==> src/rtl/float_dispatch_if.sv <==
// Handshake/bus bundle between the FP dispatcher, decoder, operand memory and execution unit.
// mem_err_o exists only when FLOAT_DISPATCH_MEM_TIMEOUT_EN is defined.
interface float_dispatch_if #(
    parameter int unsigned ADDR_W = 16,
    parameter int unsigned DATA_W = 64,
    parameter int unsigned CNT_W  = 16
);
    logic              op_valid_i;
    logic              op_ready_o;
    logic [8:0]        dec_i;
    logic [ADDR_W-1:0] addr_i;
    logic              mem_req_o;
    logic [ADDR_W-1:0] mem_addr_o;
    logic              mem_ack_i;
    logic [DATA_W-1:0] mem_data_i;
    logic              ex_valid_o;
    logic              ex_ready_i;
    logic [2:0]        ex_op_o;
    logic              ex_mem_o;
    logic [DATA_W-1:0] ex_opnd_o;
    logic              ex_done_i;
    logic              illegal_o;
    logic              multi_o;
    logic [CNT_W-1:0]  done_cnt_o;
`ifdef FLOAT_DISPATCH_MEM_TIMEOUT_EN
    logic              mem_err_o;
`endif

    modport master (
        input  op_valid_i, dec_i, addr_i, mem_ack_i, mem_data_i, ex_ready_i, ex_done_i,
        output op_ready_o, mem_req_o, mem_addr_o, ex_valid_o, ex_op_o, ex_mem_o,
               ex_opnd_o, illegal_o, multi_o, done_cnt_o
`ifdef FLOAT_DISPATCH_MEM_TIMEOUT_EN
        , output mem_err_o
`endif
    );

    modport slave (
        output op_valid_i, dec_i, addr_i, mem_ack_i, mem_data_i, ex_ready_i, ex_done_i,
        input  op_ready_o, mem_req_o, mem_addr_o, ex_valid_o, ex_op_o, ex_mem_o,
               ex_opnd_o, illegal_o, multi_o, done_cnt_o
`ifdef FLOAT_DISPATCH_MEM_TIMEOUT_EN
        , input mem_err_o
`endif
    );
endinterface

==> src/rtl/float_dispatch.sv <==
// FP instruction sequencer: accept decoded op, fetch memory operand, issue, wait for completion.
// Optional MEM-phase abort on missing ack: define FLOAT_DISPATCH_MEM_TIMEOUT_EN.
module float_dispatch #(
    parameter int unsigned ADDR_W      = 16,
    parameter int unsigned DATA_W      = 64,
    parameter int unsigned CNT_W       = 16,
    parameter int unsigned MEM_TIMEOUT = 255
) (
    input logic             clk,
    input logic             rst,
    float_dispatch_if.master bus
);
    typedef enum logic [2:0] {S_IDLE, S_MEM, S_ISSUE, S_WAIT, S_DONE} state_t;

    state_t            r_state;
    logic              r_op_ready;
    logic              r_mem_req;
    logic [ADDR_W-1:0] r_mem_addr;
    logic              r_ex_valid;
    logic [2:0]        r_ex_op;
    logic              r_ex_mem;
    logic [DATA_W-1:0] r_ex_opnd;
    logic              r_illegal;
    logic              r_multi;
    logic [CNT_W-1:0]  r_done_cnt;

    logic [2:0]        w_op;
    logic              w_mem;
    logic              w_none;
    logic              w_multi;

`ifdef FLOAT_DISPATCH_MEM_TIMEOUT_EN
    localparam int unsigned TMO_W = (MEM_TIMEOUT > 1) ? $clog2(MEM_TIMEOUT) : 1;
    logic [TMO_W-1:0]  r_tmo;
    logic              r_mem_err;
    assign bus.mem_err_o = r_mem_err;
`endif

    // Lowest flag bit has highest priority; add/sub pairs share an opcode.
    always_comb begin
        w_op  = 3'd0;
        w_mem = 1'b0;
        if      (bus.dec_i[0]) w_op = 3'd0;
        else if (bus.dec_i[1]) w_op = 3'd1;
        else if (bus.dec_i[2]) begin w_op = 3'd1; w_mem = 1'b1; end
        else if (bus.dec_i[3]) w_op = 3'd2;
        else if (bus.dec_i[4]) begin w_op = 3'd2; w_mem = 1'b1; end
        else if (bus.dec_i[5]) w_op = 3'd3;
        else if (bus.dec_i[6]) w_op = 3'd4;
        else if (bus.dec_i[7]) begin w_op = 3'd5; w_mem = 1'b1; end
        else if (bus.dec_i[8]) w_op = 3'd6;
    end

    assign w_none  = (bus.dec_i == '0);
    assign w_multi = ((bus.dec_i & (bus.dec_i - 9'd1)) != '0);

    always_ff @(posedge clk or posedge rst) begin
        if (rst) begin
            r_state    <= S_IDLE;
            r_op_ready <= 1'b0;
            r_mem_req  <= 1'b0;
            r_mem_addr <= '0;
            r_ex_valid <= 1'b0;
            r_ex_op    <= '0;
            r_ex_mem   <= 1'b0;
            r_ex_opnd  <= '0;
            r_illegal  <= 1'b0;
            r_multi    <= 1'b0;
            r_done_cnt <= '0;
`ifdef FLOAT_DISPATCH_MEM_TIMEOUT_EN
            r_tmo      <= '0;
            r_mem_err  <= 1'b0;
`endif
        end else begin
            r_illegal <= 1'b0;
            r_multi   <= 1'b0;
`ifdef FLOAT_DISPATCH_MEM_TIMEOUT_EN
            r_mem_err <= 1'b0;
`endif
            case (r_state)
                S_IDLE: begin
                    // op_ready is low only on the first cycle out of reset.
                    if (!r_op_ready) begin
                        r_op_ready <= 1'b1;
                    end else if (bus.op_valid_i) begin
                        if (w_none) begin
                            r_illegal <= 1'b1;
                        end else begin
                            r_op_ready <= 1'b0;
                            r_multi    <= w_multi;
                            r_ex_op    <= w_op;
                            r_ex_mem   <= w_mem;
                            r_ex_opnd  <= '0;
                            if (w_mem) begin
                                r_mem_req  <= 1'b1;
                                r_mem_addr <= bus.addr_i;
`ifdef FLOAT_DISPATCH_MEM_TIMEOUT_EN
                                r_tmo      <= '0;
`endif
                                r_state    <= S_MEM;
                            end else begin
                                r_ex_valid <= 1'b1;
                                r_state    <= S_ISSUE;
                            end
                        end
                    end
                end
                S_MEM: begin
                    if (bus.mem_ack_i) begin
                        r_ex_opnd  <= bus.mem_data_i;
                        r_mem_req  <= 1'b0;
                        r_ex_valid <= 1'b1;
                        r_state    <= S_ISSUE;
                    end
`ifdef FLOAT_DISPATCH_MEM_TIMEOUT_EN
                    else if (r_tmo == TMO_W'(MEM_TIMEOUT - 1)) begin
                        r_mem_req  <= 1'b0;
                        r_mem_err  <= 1'b1;
                        r_op_ready <= 1'b1;
                        r_state    <= S_IDLE;
                    end else begin
                        r_tmo <= r_tmo + 1'b1;
                    end
`endif
                end
                S_ISSUE: begin
                    if (bus.ex_ready_i) begin
                        r_ex_valid <= 1'b0;
                        r_state    <= bus.ex_done_i ? S_DONE : S_WAIT;
                    end
                end
                S_WAIT: begin
                    if (bus.ex_done_i) r_state <= S_DONE;
                end
                S_DONE: begin
                    r_done_cnt <= r_done_cnt + 1'b1;
                    r_op_ready <= 1'b1;
                    r_state    <= S_IDLE;
                end
                default: r_state <= S_IDLE;
            endcase
        end
    end

    assign bus.op_ready_o = r_op_ready;
    assign bus.mem_req_o  = r_mem_req;
    assign bus.mem_addr_o = r_mem_addr;
    assign bus.ex_valid_o = r_ex_valid;
    assign bus.ex_op_o    = r_ex_op;
    assign bus.ex_mem_o   = r_ex_mem;
    assign bus.ex_opnd_o  = r_ex_opnd;
    assign bus.illegal_o  = r_illegal;
    assign bus.multi_o    = r_multi;
    assign bus.done_cnt_o = r_done_cnt;
endmodule

==> src/flat_wrapper.sv <==
// flat-port wrapper written by rule: the top's interface ports become plain ports
module float_dispatch_flat 
#(
    parameter int unsigned ADDR_W      = 16,
    parameter int unsigned DATA_W      = 64,
    parameter int unsigned CNT_W       = 16,
    parameter int unsigned MEM_TIMEOUT = 255
)
  (clk, rst, bus_op_valid_i, bus_dec_i, bus_addr_i, bus_mem_ack_i, bus_mem_data_i, bus_ex_ready_i, bus_ex_done_i, bus_op_ready_o, bus_mem_req_o, bus_mem_addr_o, bus_ex_valid_o, bus_ex_op_o, bus_ex_mem_o, bus_ex_opnd_o, bus_illegal_o, bus_multi_o, bus_done_cnt_o);
  float_dispatch_if #(.ADDR_W(ADDR_W), .DATA_W(DATA_W), .CNT_W(CNT_W)) bus_i ();
  input logic clk;
  input logic rst;
  input wire logic [$bits(bus_i.op_valid_i)-1:0] bus_op_valid_i;
  input wire logic [$bits(bus_i.dec_i)-1:0] bus_dec_i;
  input wire logic [$bits(bus_i.addr_i)-1:0] bus_addr_i;
  input wire logic [$bits(bus_i.mem_ack_i)-1:0] bus_mem_ack_i;
  input wire logic [$bits(bus_i.mem_data_i)-1:0] bus_mem_data_i;
  input wire logic [$bits(bus_i.ex_ready_i)-1:0] bus_ex_ready_i;
  input wire logic [$bits(bus_i.ex_done_i)-1:0] bus_ex_done_i;
  output wire logic [$bits(bus_i.op_ready_o)-1:0] bus_op_ready_o;
  output wire logic [$bits(bus_i.mem_req_o)-1:0] bus_mem_req_o;
  output wire logic [$bits(bus_i.mem_addr_o)-1:0] bus_mem_addr_o;
  output wire logic [$bits(bus_i.ex_valid_o)-1:0] bus_ex_valid_o;
  output wire logic [$bits(bus_i.ex_op_o)-1:0] bus_ex_op_o;
  output wire logic [$bits(bus_i.ex_mem_o)-1:0] bus_ex_mem_o;
  output wire logic [$bits(bus_i.ex_opnd_o)-1:0] bus_ex_opnd_o;
  output wire logic [$bits(bus_i.illegal_o)-1:0] bus_illegal_o;
  output wire logic [$bits(bus_i.multi_o)-1:0] bus_multi_o;
  output wire logic [$bits(bus_i.done_cnt_o)-1:0] bus_done_cnt_o;
  assign bus_i.op_valid_i = bus_op_valid_i;
  assign bus_i.dec_i = bus_dec_i;
  assign bus_i.addr_i = bus_addr_i;
  assign bus_i.mem_ack_i = bus_mem_ack_i;
  assign bus_i.mem_data_i = bus_mem_data_i;
  assign bus_i.ex_ready_i = bus_ex_ready_i;
  assign bus_i.ex_done_i = bus_ex_done_i;
  assign bus_op_ready_o = bus_i.op_ready_o;
  assign bus_mem_req_o = bus_i.mem_req_o;
  assign bus_mem_addr_o = bus_i.mem_addr_o;
  assign bus_ex_valid_o = bus_i.ex_valid_o;
  assign bus_ex_op_o = bus_i.ex_op_o;
  assign bus_ex_mem_o = bus_i.ex_mem_o;
  assign bus_ex_opnd_o = bus_i.ex_opnd_o;
  assign bus_illegal_o = bus_i.illegal_o;
  assign bus_multi_o = bus_i.multi_o;
  assign bus_done_cnt_o = bus_i.done_cnt_o;
  float_dispatch #(.ADDR_W(ADDR_W), .DATA_W(DATA_W), .CNT_W(CNT_W), .MEM_TIMEOUT(MEM_TIMEOUT)) u_core (.clk(clk), .rst(rst), .bus(bus_i));
endmodule
==> config.mk <==
export PLATFORM = ihp-sg13g2
export DESIGN_NAME = float_dispatch_flat
export DESIGN_NICKNAME = d
export VERILOG_FILES = /design/src/rtl/float_dispatch_if.sv /design/src/rtl/float_dispatch.sv /design/src/flat_wrapper.sv
export SDC_FILE = /design/constraint.sdc
export NUM_CORES = 1
export LEC_CHECK = 0
export ABC_AREA = 1
export ABC_CLOCK_PERIOD_IN_PS = 4750
export BUFFER_PORTS_ARGS = -buffer_cell sg13g2_buf_2
export CORE_MARGIN = 22
export CORE_UTILIZATION = 30
export CTS_CLUSTER_DIAMETER = 120
export DETAILED_ROUTE_END_ITERATION = 16
export PLACE_DENSITY_LB_ADDON = 0.2
export SLEW_MARGIN = 20
export SYNTH_ARGS = -nofsm -noshare
export SYNTH_HDL_FRONTEND = slang
export SYNTH_SLANG_ARGS = --single-unit
==> constraint.sdc <==
create_clock -name clk -period 4.75 [get_ports clk]
set_input_delay 0.475 -clock clk [delete_from_list [all_inputs] [get_ports clk]]
set_output_delay 0.475 -clock clk [all_outputs]
set_load 0.03 [all_outputs]
==> ihp-sg13g2_excerpts/config.mk <==
# Some lines of ihp-sg13g2/config.mk
# A value set with ?= is a default, which the design's own settings replace.
export DONT_USE_CELLS += \
sg13g2_lgcp_1 \
sg13g2_sighold \
sg13g2_slgcp_1 \
sg13g2_dfrbp_2
export IO_PLACER_V ?= Metal2
export IO_PLACER_H ?= Metal3
export MIN_ROUTING_LAYER    ?= Metal2
export MAX_ROUTING_LAYER    ?= Metal5
==> ihp-sg13g2_excerpts/tech.lef <==
# Some lines of ihp-sg13g2/lef/sg13g2_tech.lef
LAYER Metal2
  TYPE ROUTING ;
  DIRECTION VERTICAL ;
  PITCH 0.48 ;
  WIDTH 0.20 ;
END Metal2
LAYER Metal3
  TYPE ROUTING ;
  DIRECTION HORIZONTAL ;
  PITCH 0.42 ;
  WIDTH 0.20 ;
END Metal3
LAYER Metal4
  TYPE ROUTING ;
  DIRECTION VERTICAL ;
  PITCH 0.48 ;
  WIDTH 0.20 ;
END Metal4
LAYER Metal5
  TYPE ROUTING ;
  DIRECTION HORIZONTAL ;
  PITCH 0.42 ;
  WIDTH 0.20 ;
END Metal5
# Some lines of ihp-sg13g2/lef/sg13g2_stdcell.lef
SITE CoreSite
  CLASS CORE ;
  SIZE 0.48 BY 3.78 ;
END CoreSite
==> ihp-sg13g2_excerpts/setRC.tcl <==
# Some lines of ihp-sg13g2/setRC.tcl
# kohm/um and pF/um, for estimates until the routed wires are extracted.
set_layer_rc -layer Metal2 -resistance 2.53519E-03 -capacitance 1.69121E-04
set_layer_rc -layer Metal3 -resistance 1.54329E-03 -capacitance 1.82832E-04
set_layer_rc -layer Metal4 -resistance 6.31424E-04 -capacitance 1.66454E-04
set_layer_rc -layer Metal5 -resistance 6.84051E-04 -capacitance 8.57431E-05
set_wire_rc -signal -resistance 2.07259E-03 -capacitance 1.73072E-04
set_wire_rc -clock -resistance 2.48603E-03 -capacitance 1.44812E-04
==> ihp-sg13g2_excerpts/cells.lib <==
/* Parts of the Liberty data used for synthesis and timing (excerpt, values as in the source).
   Cells: for some kinds of gate, the type with the most instances after synthesis. It also covers
   part of the worst setup path after synthesis. Some of that path's arcs have their delay table, in
   full. The other tables are samples, cut to their first index points. Everything else is left out.
   */
/* ihp-sg13g2/lib/sg13g2_stdcell_typ_1p20V_25C.lib */
library (sg13g2_stdcell_typ_1p20V_25C) {
  delay_model : table_lookup;
  capacitive_load_unit (1,pf);
  leakage_power_unit : "1pW";
  time_unit : "1ns";
  voltage_unit : "1V";
  nom_temperature : 25;
  nom_voltage : 1.2;
  operating_conditions (sg13g2_stdcell_typ_1p20V_25C) {
    process : 1;
    temperature : 25;
    voltage : 1.2;
  }
  power_lut_template (POWER_7x7ds1) {
    variable_1 : input_transition_time;
    variable_2 : total_output_net_capacitance;
  }
  lu_table_template (TIMING_DELAY_7x7ds1) {
    variable_1 : input_net_transition;
    variable_2 : total_output_net_capacitance;
  }
  power_lut_template (passive_POWER_7x1ds1) {
    variable_1 : input_transition_time;
  }
  cell (sg13g2_dfrbpq_1) {
    area : 48.9888;
    cell_leakage_power : 510.516;
    pin (Q) {
      direction : "output";
      function : "IQ";
    }
    pin (CLK) {
      direction : "input";
      capacitance : 0.00276968;
      internal_power () {
        rise_power (passive_POWER_7x1ds1) {
          index_1 ("0.0186, 0.0966");
          values ( \
            "0.0110468, 0.0106605" \
          );
        }
      }
    }
    pin (D) {
      direction : "input";
      capacitance : 0.00141962;
    }
    pin (RESET_B) {
      direction : "input";
      capacitance : 0.00508666;
    }
    ff (IQ,IQN) {
      clear : "RESET_B'";
      clocked_on : "CLK";
      next_state : "D";
    }
  }
  cell (sg13g2_inv_1) {
    area : 5.4432;
    cell_leakage_power : 63.0032;
    pin (Y) {
      direction : "output";
      function : "!(A)";
    }
    pin (A) {
      direction : "input";
      capacitance : 0.00286745;
    }
  }
  cell (sg13g2_nand2_1) {
    area : 7.2576;
    pin (Y) {
      direction : "output";
      function : "!(A*B)";
      timing () {
        related_pin : "B";
        timing_sense : negative_unate;
        timing_type : combinational;
        cell_rise (TIMING_DELAY_7x7ds1) {
          index_1 ("0.0186, 0.0966, 0.174, 0.3294, 0.6408, 1.263, 2.5074");
          index_2 ("0.001, 0.0234, 0.039, 0.0648, 0.108, 0.18, 0.3");
          values ( \
            "0.0264791, 0.090237, 0.133536, 0.204924, 0.324401, 0.523744, 0.855106", \
            "0.0522366, 0.133473, 0.178013, 0.249646, 0.36911, 0.568743, 0.899858", \
            "0.0659379, 0.1681, 0.217453, 0.29175, 0.411651, 0.610547, 0.942475", \
            "0.0840519, 0.222351, 0.284003, 0.369849, 0.497313, 0.699015, 1.03054", \
            "0.106256, 0.301444, 0.384298, 0.495999, 0.649235, 0.869541, 1.20945", \
            "0.131124, 0.403961, 0.522651, 0.673976, 0.877915, 1.15026, 1.53505", \
            "0.154918, 0.530652, 0.699457, 0.919187, 1.20134, 1.57142, 2.06205" \
          );
        }
      }
    }
    pin (A) {
      direction : "input";
      capacitance : 0.00288593;
    }
    pin (B) {
      direction : "input";
      capacitance : 0.00297812;
    }
  }
  cell (sg13g2_nor2_2) {
    area : 10.8864;
    pin (Y) {
      direction : "output";
      function : "!(A+B)";
      timing () {
        related_pin : "B";
        timing_sense : negative_unate;
        timing_type : combinational;
        cell_rise (TIMING_DELAY_7x7ds1) {
          index_1 ("0.0186, 0.0966, 0.174, 0.3294, 0.6408, 1.263, 2.5074");
          index_2 ("0.001, 0.0234, 0.039, 0.0648, 0.108, 0.18, 0.3");
          values ( \
            "0.0310609, 0.0993172, 0.144975, 0.219761, 0.344584, 0.552478, 0.899323", \
            "0.0515849, 0.133242, 0.179925, 0.255235, 0.380412, 0.588677, 0.935714", \
            "0.062146, 0.161613, 0.212425, 0.289809, 0.415365, 0.623506, 0.970105", \
            "0.0767924, 0.204997, 0.266687, 0.354271, 0.486423, 0.696637, 1.04305", \
            "0.0960221, 0.26652, 0.346924, 0.456857, 0.612191, 0.839146, 1.19266", \
            "0.121341, 0.34647, 0.454533, 0.599503, 0.797765, 1.07213, 1.46405", \
            "0.153764, 0.45101, 0.594452, 0.790402, 1.05603, 1.41106, 1.90204" \
          );
        }
      }
    }
    pin (A) {
      direction : "input";
      capacitance : 0.00580332;
    }
    pin (B) {
      direction : "input";
      capacitance : 0.00560432;
    }
  }
  cell (sg13g2_o21ai_1) {
    area : 9.072;
    cell_leakage_power : 126.64;
    pin (Y) {
      direction : "output";
      function : "!((A1+A2)*B1)";
      internal_power () {
        related_pin : "B1";
        rise_power (POWER_7x7ds1) {
          index_1 ("0.0186, 0.0966, 0.174");
          index_2 ("0.001, 0.0234, 0.039");
          values ( \
            "0.00172614, 0.00224959, 0.00224182", \
            "0.00156982, 0.00200902, 0.00204874", \
            "0.00172095, 0.00186158, 0.00200056" \
          );
        }
      }
    }
    pin (A1) {
      direction : "input";
      capacitance : 0.00337155;
    }
    pin (A2) {
      direction : "input";
      capacitance : 0.0033406;
    }
    pin (B1) {
      direction : "input";
      capacitance : 0.00320963;
    }
  }
}
-- Word level (Yosys, flattened, before mapping)
Index checks and enable logic that the tools add are counted.
- flip-flop bits (word level): 108
- output and inout bits: 105
- logic and storage cells: 94
- bits of input ports: 95
- reductions and logical operators: 12
- $add $sub $neg: 2
- equal/unequal tests: 12
- mux-type cells: 55
- bitwise logic cells: 2
- operator list (kind ; number):
    64-bit 2-to-1 mux ; 4
    64-bit case mux with 2 select lines ; 1
    3-bit 2-to-1 mux ; 16
    1-bit 2-to-1 mux ; 29
    16-bit by 1-bit adder with 16-bit output (second input constant) ; 1
    2-bit != test (second input constant) ; 6
    3-bit case mux with 4 select lines ; 1
    6-bit AND reduction ; 2
    5-bit AND reduction ; 2
    9-bit AND ; 1
    9-bit zero test ; 1
    9-bit nonzero test ; 1
    9-bit by 1-bit subtractor with 9-bit output (second input constant) ; 1
    7-bit AND reduction ; 1
    3-bit by 2-bit equality test with 1-bit output (second input constant) ; 2
    2-bit by 1-bit != test with 1-bit output (second input constant) ; 2
    1-bit case mux with 2 select lines ; 2
    4-bit AND reduction ; 1
    2-bit nonzero test ; 2
    3-bit by 1-bit equality test with 1-bit output (second input constant) ; 1
    3-bit equality test (second input constant) ; 1
    3-bit zero test ; 1
    1-bit case mux with 3 select lines ; 1
    3-bit nonzero test ; 1
    2 further kinds ; 2

-- Depth between registers and ports, before layout
- word-level depth: 13
- depth in mapped cells: 12
- gate-level depth less buffers: 11

-- Worst setup path after synthesis
Ideal clock, no wire load.
- path type: input to register
- start: in bus_dec_i[4]
- end: reg u_core.r_mem_addr[0] (netlist: u_core.bus.mem_addr_o[0])
- path buffers: 2
- setup slack: 3.305 ns
- stages: 10
- data required time: 4.628 ns
- data arrival time: 1.323 ns
- cell sequence: nor2_1 -> inv_1 -> nor2_1 -> nand2_2 -> nor2_2 -> nor2_2 -> nand2_1 -> buf_4 -> buf_8 -> mux2_1
- cells in the longest elaborated chain, start to end: 6
- RTL lines (what ; RTL line ; text):
    start: declaration ; flat_wrapper.sv:14 ; input wire logic [$bits(bus_i.dec_i)-1:0] bus_dec_i;
    1-bit 2-to-1 mux ; float_dispatch.sv:47 ; else if (bus.dec_i[4]) begin w_op = 3'd2; w_mem = 1'b1; end
    1-bit 2-to-1 mux ; float_dispatch.sv:46 ; else if (bus.dec_i[3]) w_op = 3'd2;
    1-bit 2-to-1 mux ; float_dispatch.sv:45 ; else if (bus.dec_i[2]) begin w_op = 3'd1; w_mem = 1'b1; end
    1-bit 2-to-1 mux ; float_dispatch.sv:44 ; else if (bus.dec_i[1]) w_op = 3'd1;
    1-bit 2-to-1 mux ; float_dispatch.sv:43 ; if (bus.dec_i[0]) w_op = 3'd0;
    5-bit AND reduction (no source line) (*) ; -- ;
    end signal: assignment ; float_dispatch.sv:96 ; r_mem_addr <= bus.addr_i;
    end: declaration ; float_dispatch.sv:18 ; logic [ADDR_W-1:0] r_mem_addr;
Mark *: on every way between the ends. The rest lies on a longest branch, timed or not.
A chain may end at the register's enable or synchronous reset.

-- Worst setup path in the final report
- start: in bus_dec_i[2]
- end: reg u_core.r_ex_opnd[20] (netlist: u_core.bus.ex_opnd_o[20])
- cells in the longest elaborated chain, start to end: 3
- RTL lines (what ; RTL line ; text):
    9-bit zero test ; float_dispatch.sv:54 ; assign w_none = (bus.dec_i == '0);
    2-bit != test (no source line) ; -- ;
    5-bit AND reduction (no source line) ; -- ;
    end signal: assignment ; float_dispatch.sv:110 ; r_ex_opnd <= bus.mem_data_i;
    end: declaration ; float_dispatch.sv:22 ; logic [DATA_W-1:0] r_ex_opnd;
No other way between the ends.

-- Cells and area after synthesis, for the excerpt's cell types
- instances and area (cell type ; number ; area (um^2)):
    dfrbpq_1 ; 108 ; 5290.8
    inv_1 ; 90 ; 489.9
    o21ai_1 ; 72 ; 653.2
    nand2_1 ; 23 ; 166.9
    nor2_2 ; 7 ; 76.2
    other types (20) ; 176 ; 1905.0
    all cells ; 476 ; 8582.0

-- Slew, load and delay along the worst setup path after synthesis
Ideal clock, no wire load.
- path type: input to register
- arrival at the input port: 0.4750 ns
- arcs (cell type ; timing arc ; edges ; slew at the input (ns) ; load (pF) ; cell delay (ns)):
    nor2_1 ; A to Y ; fall to rise ; 0.0000 ; 0.0059 ; 0.0647
    inv_1 ; A to Y ; rise to fall ; 0.0649 ; 0.0061 ; 0.0471
    nor2_1 ; B to Y ; fall to rise ; 0.0338 ; 0.0116 ; 0.1038
    nand2_2 ; A to Y ; rise to fall ; 0.1144 ; 0.0142 ; 0.0878
    nor2_2 ; B to Y ; fall to rise ; 0.0688 ; 0.0087 ; 0.0706
    nor2_2 ; B to Y ; rise to fall ; 0.0618 ; 0.0208 ; 0.0649
    nand2_1 ; B to Y ; fall to rise ; 0.0500 ; 0.0039 ; 0.0459
    buf_4 ; A to X ; rise to rise ; 0.0419 ; 0.0444 ; 0.1189
    buf_8 ; A to X ; rise to rise ; 0.0609 ; 0.0492 ; 0.0954
    mux2_1 ; S to X ; rise to fall ; 0.0393 ; 0.0014 ; 0.1487
- data arrival time: 1.3228 ns
- data required time: 4.6276 ns
- setup slack: 3.3047 ns

==> results.md <==
* Failing checks: fanout limit
* Post-synth top area share at approximately three fifths
* Post-DR vias/cell at ~5.5
* Core area at about 0.028 mm2
* Vias in the first global route at 4261
* Max Transition Viols Final at 0
* Rows at 44
* Pre-CTS setup slack at between 2 and 2.5 ns
* Net Count, Synth at between 500 and 600
* CP Buf/Inv Count at 8
* Commonest cells after routing, fill and taps aside: 199 x buf_2, 108 x dfrbpq_1, 94 x inv_1, 72 x o21ai_1, 68 x nand3_1
* Crit. End Element: flop
* Yosys reg bits at about 110
* Post-CTS Resized at 0
* Crit start category: input port
* GRT Util Overall at 6.06%
* Worst Clk Skew at between 0.002 and 0.003 ns
* CP top delay family: buffers and inverters
* Die Wd at between 200 and 250 um
* P_leak at ~1.1 uW
* Starting density of the core at between 30% and 40%
* Via count at slightly below 4000
* CTS buffer count at 17
* Critical Path RT at roughly 4.9 ns
* First-pass GRT wire length at about 30 mm
* Cell taking the most area after synthesis: dfrbpq_1
* Nets at 816
* Tightest Pin Transition at between 0.4 and 0.5 ns
* CP most frequent cell: buf_1
* Layout cell share with drive strength beyond 1 at 31.8%
* Outcome: finished, violations left
* Maximum VDD drop at between 0.004 and 0.005 V
* Gate Count Post-Synth at 476
* Final setup fails at 0
* Top post-synthesis cells by area: dfrbpq_1 62%, o21ai_1 7.6%, nand3_1 7.2%
* RSZ-0062 raised after global routing: false
* Die Area at ~0.045 mm2
* Final period util at 45.2%
* CP cell instances: buf_2 -> inv_1 -> nand2_1 -> nor2_1 -> nand2_2 -> nor2_2 -> nand2_1 -> nand3_1 -> nor2_1 -> buf_1 -> buf_1 -> buf_1 -> buf_1 -> buf_1 -> buf_1 -> nand3_1 -> o21ai_1
* CP max FO at 8
* Port buffer count at approximately 200
* Largest stage delay, worst path at 0.20 ns
* Yosys warns at 1
* Drt total wl at around 20 mm
* CTS Buffer Depth at 2
* Max-fanout violation count at 1
* Wirelength per Cell at 28.0 um
* Setup ws final at 2.61 ns
* Grt total ovfl at 0
* Peak Freq at ~0.47 GHz
* Hold Vio Cnt, Final at 0
* Post-CTS Setup Inserts at 0
* Crit path DAT at between 2 and 2.5 ns
* CTS tree: done
* Worst Hold Class: flop to flop
* Most common cell after layout, fill and taps aside: buf_2
* Routed Antenna Nets at 0
* Placer Congestion at approximately 0.56
* Drt first pass iters at 4
* Clk sinks at roughly 110
* Tap cell count at 0
* Die H at ~210 um
* Seq/Total Area, Yosys at about three fifths
* I/O Pins at 200
* Clk pin slew, worst setup/hold paths at around 0.03 ns
* Post-DP HPWL at approximately 17 mm
* Pwr dens at between 300 and 400 mW/mm2
* Setup_tns at 0 ns
* Clk root buf: buf_8
* Top_reg_cell synth: dfrbpq_1
* Syn avg cell area at around 18 um2
* Fin crit period at around 2.1 ns
* Cell count after placement at 702
* # Max-Cap Violations at 0
* Slowest-stage cell, CP: nor2_1
* Later-pin clock latency in the skew report at 0.30 ns
* Remaining DRCs at 0
* Synthesized area at about 0.0086 mm2
* Slew headroom at between 80% and 90%
* Post-Layout Cell Count at between 700 and 800
* DRT iter0 DRCs at ~140
* Largest net degree at the start of global routing at 17
* Layout area overhead at 30.9%
* # diodes at 0
* Synth unique cells at 25
* Antenna violations before repair at 0
* Cts hold-fix bufs at 0
* CTS H-tree depth at 4
* Crit Path Category: input port to flop
cell type report:
class	count	area, um2
Clock buffer	17	749
Fill cell	1748	16900
Inverter	91	497
Timing Repair Buffer	249	2170
Sequential cell	108	5290
Clock inverter	4	21.8
Multi-Input combinational cell	254	2510
sequential cells by signal, summed over array words and instances, names as in the netlist:
register and cells:
u_core.bus.ex_opnd_o 64, u_core.bus.done_cnt_o 16, u_core.bus.mem_addr_o 16, u_core.bus.ex_op_o 3, u_core.r_state 3, u_core.bus.ex_mem_o 1
u_core.bus.ex_valid_o 1, u_core.bus.illegal_o 1, u_core.bus.mem_req_o 1, u_core.bus.multi_o 1, u_core.bus.op_ready_o 1
per-stage QoR:
step / utilization, % / hold slack [ns] / cell area, um2 / total power [uW]
2_1_floorplan: - / 0.333 / 8580 / 2620
3_3_place_gp: 37.2 / 0.281 / 10500 / 3030
3_5_place_dp: 37.2 / 0.282 / 10500 / 3050
4_1_cts: 40.0 / 0.291 / 11200 / 3820
5_1_grt: 40.0 / 0.305 / 11200 / 3970
6_report: 40.0 / 0.285 / 11200 / 3770
power breakdown:
group | internal (uW) | switching [uW]
registers | 1740 | 129
logic | 383 | 761
clock network | 507 | 253
layer usage:
| layer | global-route usage, % | vias up | routed length (um) |
|---|---|---|---|
| Metal1 | - | 2119 | - |
| Metal2 | 15.2 | 1812 | 11000 |
| Metal3 | 9.61 | 42 | 8910 |
| Metal4 | 0.0690 | 0 | 294 |
| Metal5 | 0 | - | 0 |
path summary, 6_finish.rpt:
path,from,end,slack [ns],cells past startpoint
worst max-delay path,bus_dec_i[2],u_core.bus.ex_opnd_o[20],2.61,17
worst min-delay path,u_core.bus.done_cnt_o[6],u_core.bus.done_cnt_o[6],0.29,1
worst max register to register,u_core.r_state[0],u_core.bus.ex_opnd_o[20],2.64,13
worst min register to register,u_core.bus.done_cnt_o[6],u_core.bus.done_cnt_o[6],0.29,1
max in group asynchronous,rst,u_core.bus.ex_opnd_o[25],3.12,7
min in group asynchronous,rst,u_core.bus.mem_addr_o[13],0.51,2
cell usage after synthesis (all sizes together) (2+ instances only):
| cell type | instances |
|---|---|
| nand2b | 2 |
| dfrbpq | 108 |
| o21ai | 72 |
| nand4 | 4 |
| buf | 23 |
| nor2 | 24 |
| nand3 | 68 |
| nor2b | 3 |
| inv | 91 |
| xor2 | 3 |
| xnor2 | 11 |
| a21oi | 11 |
| mux2 | 16 |
| nor3 | 8 |
| a22oi | 2 |
| nand2 | 27 |
cells by family (layout without fill, tap and decap cells):
kind of cell              count (synthesis)  count (layout)  synth area share [%]
muxes                                    16              16                  3.38
AOI/OAI and AO/OA                        86              86                  9.20
xor gates and xnor gates                 14              14                  2.37
buffers and inverters                   114             361                  9.11
DFF                                     108             108                  61.6
and+or+nand+nor                         138             138                  14.3
Note: power is estimated with default switching activity, not from simulation.
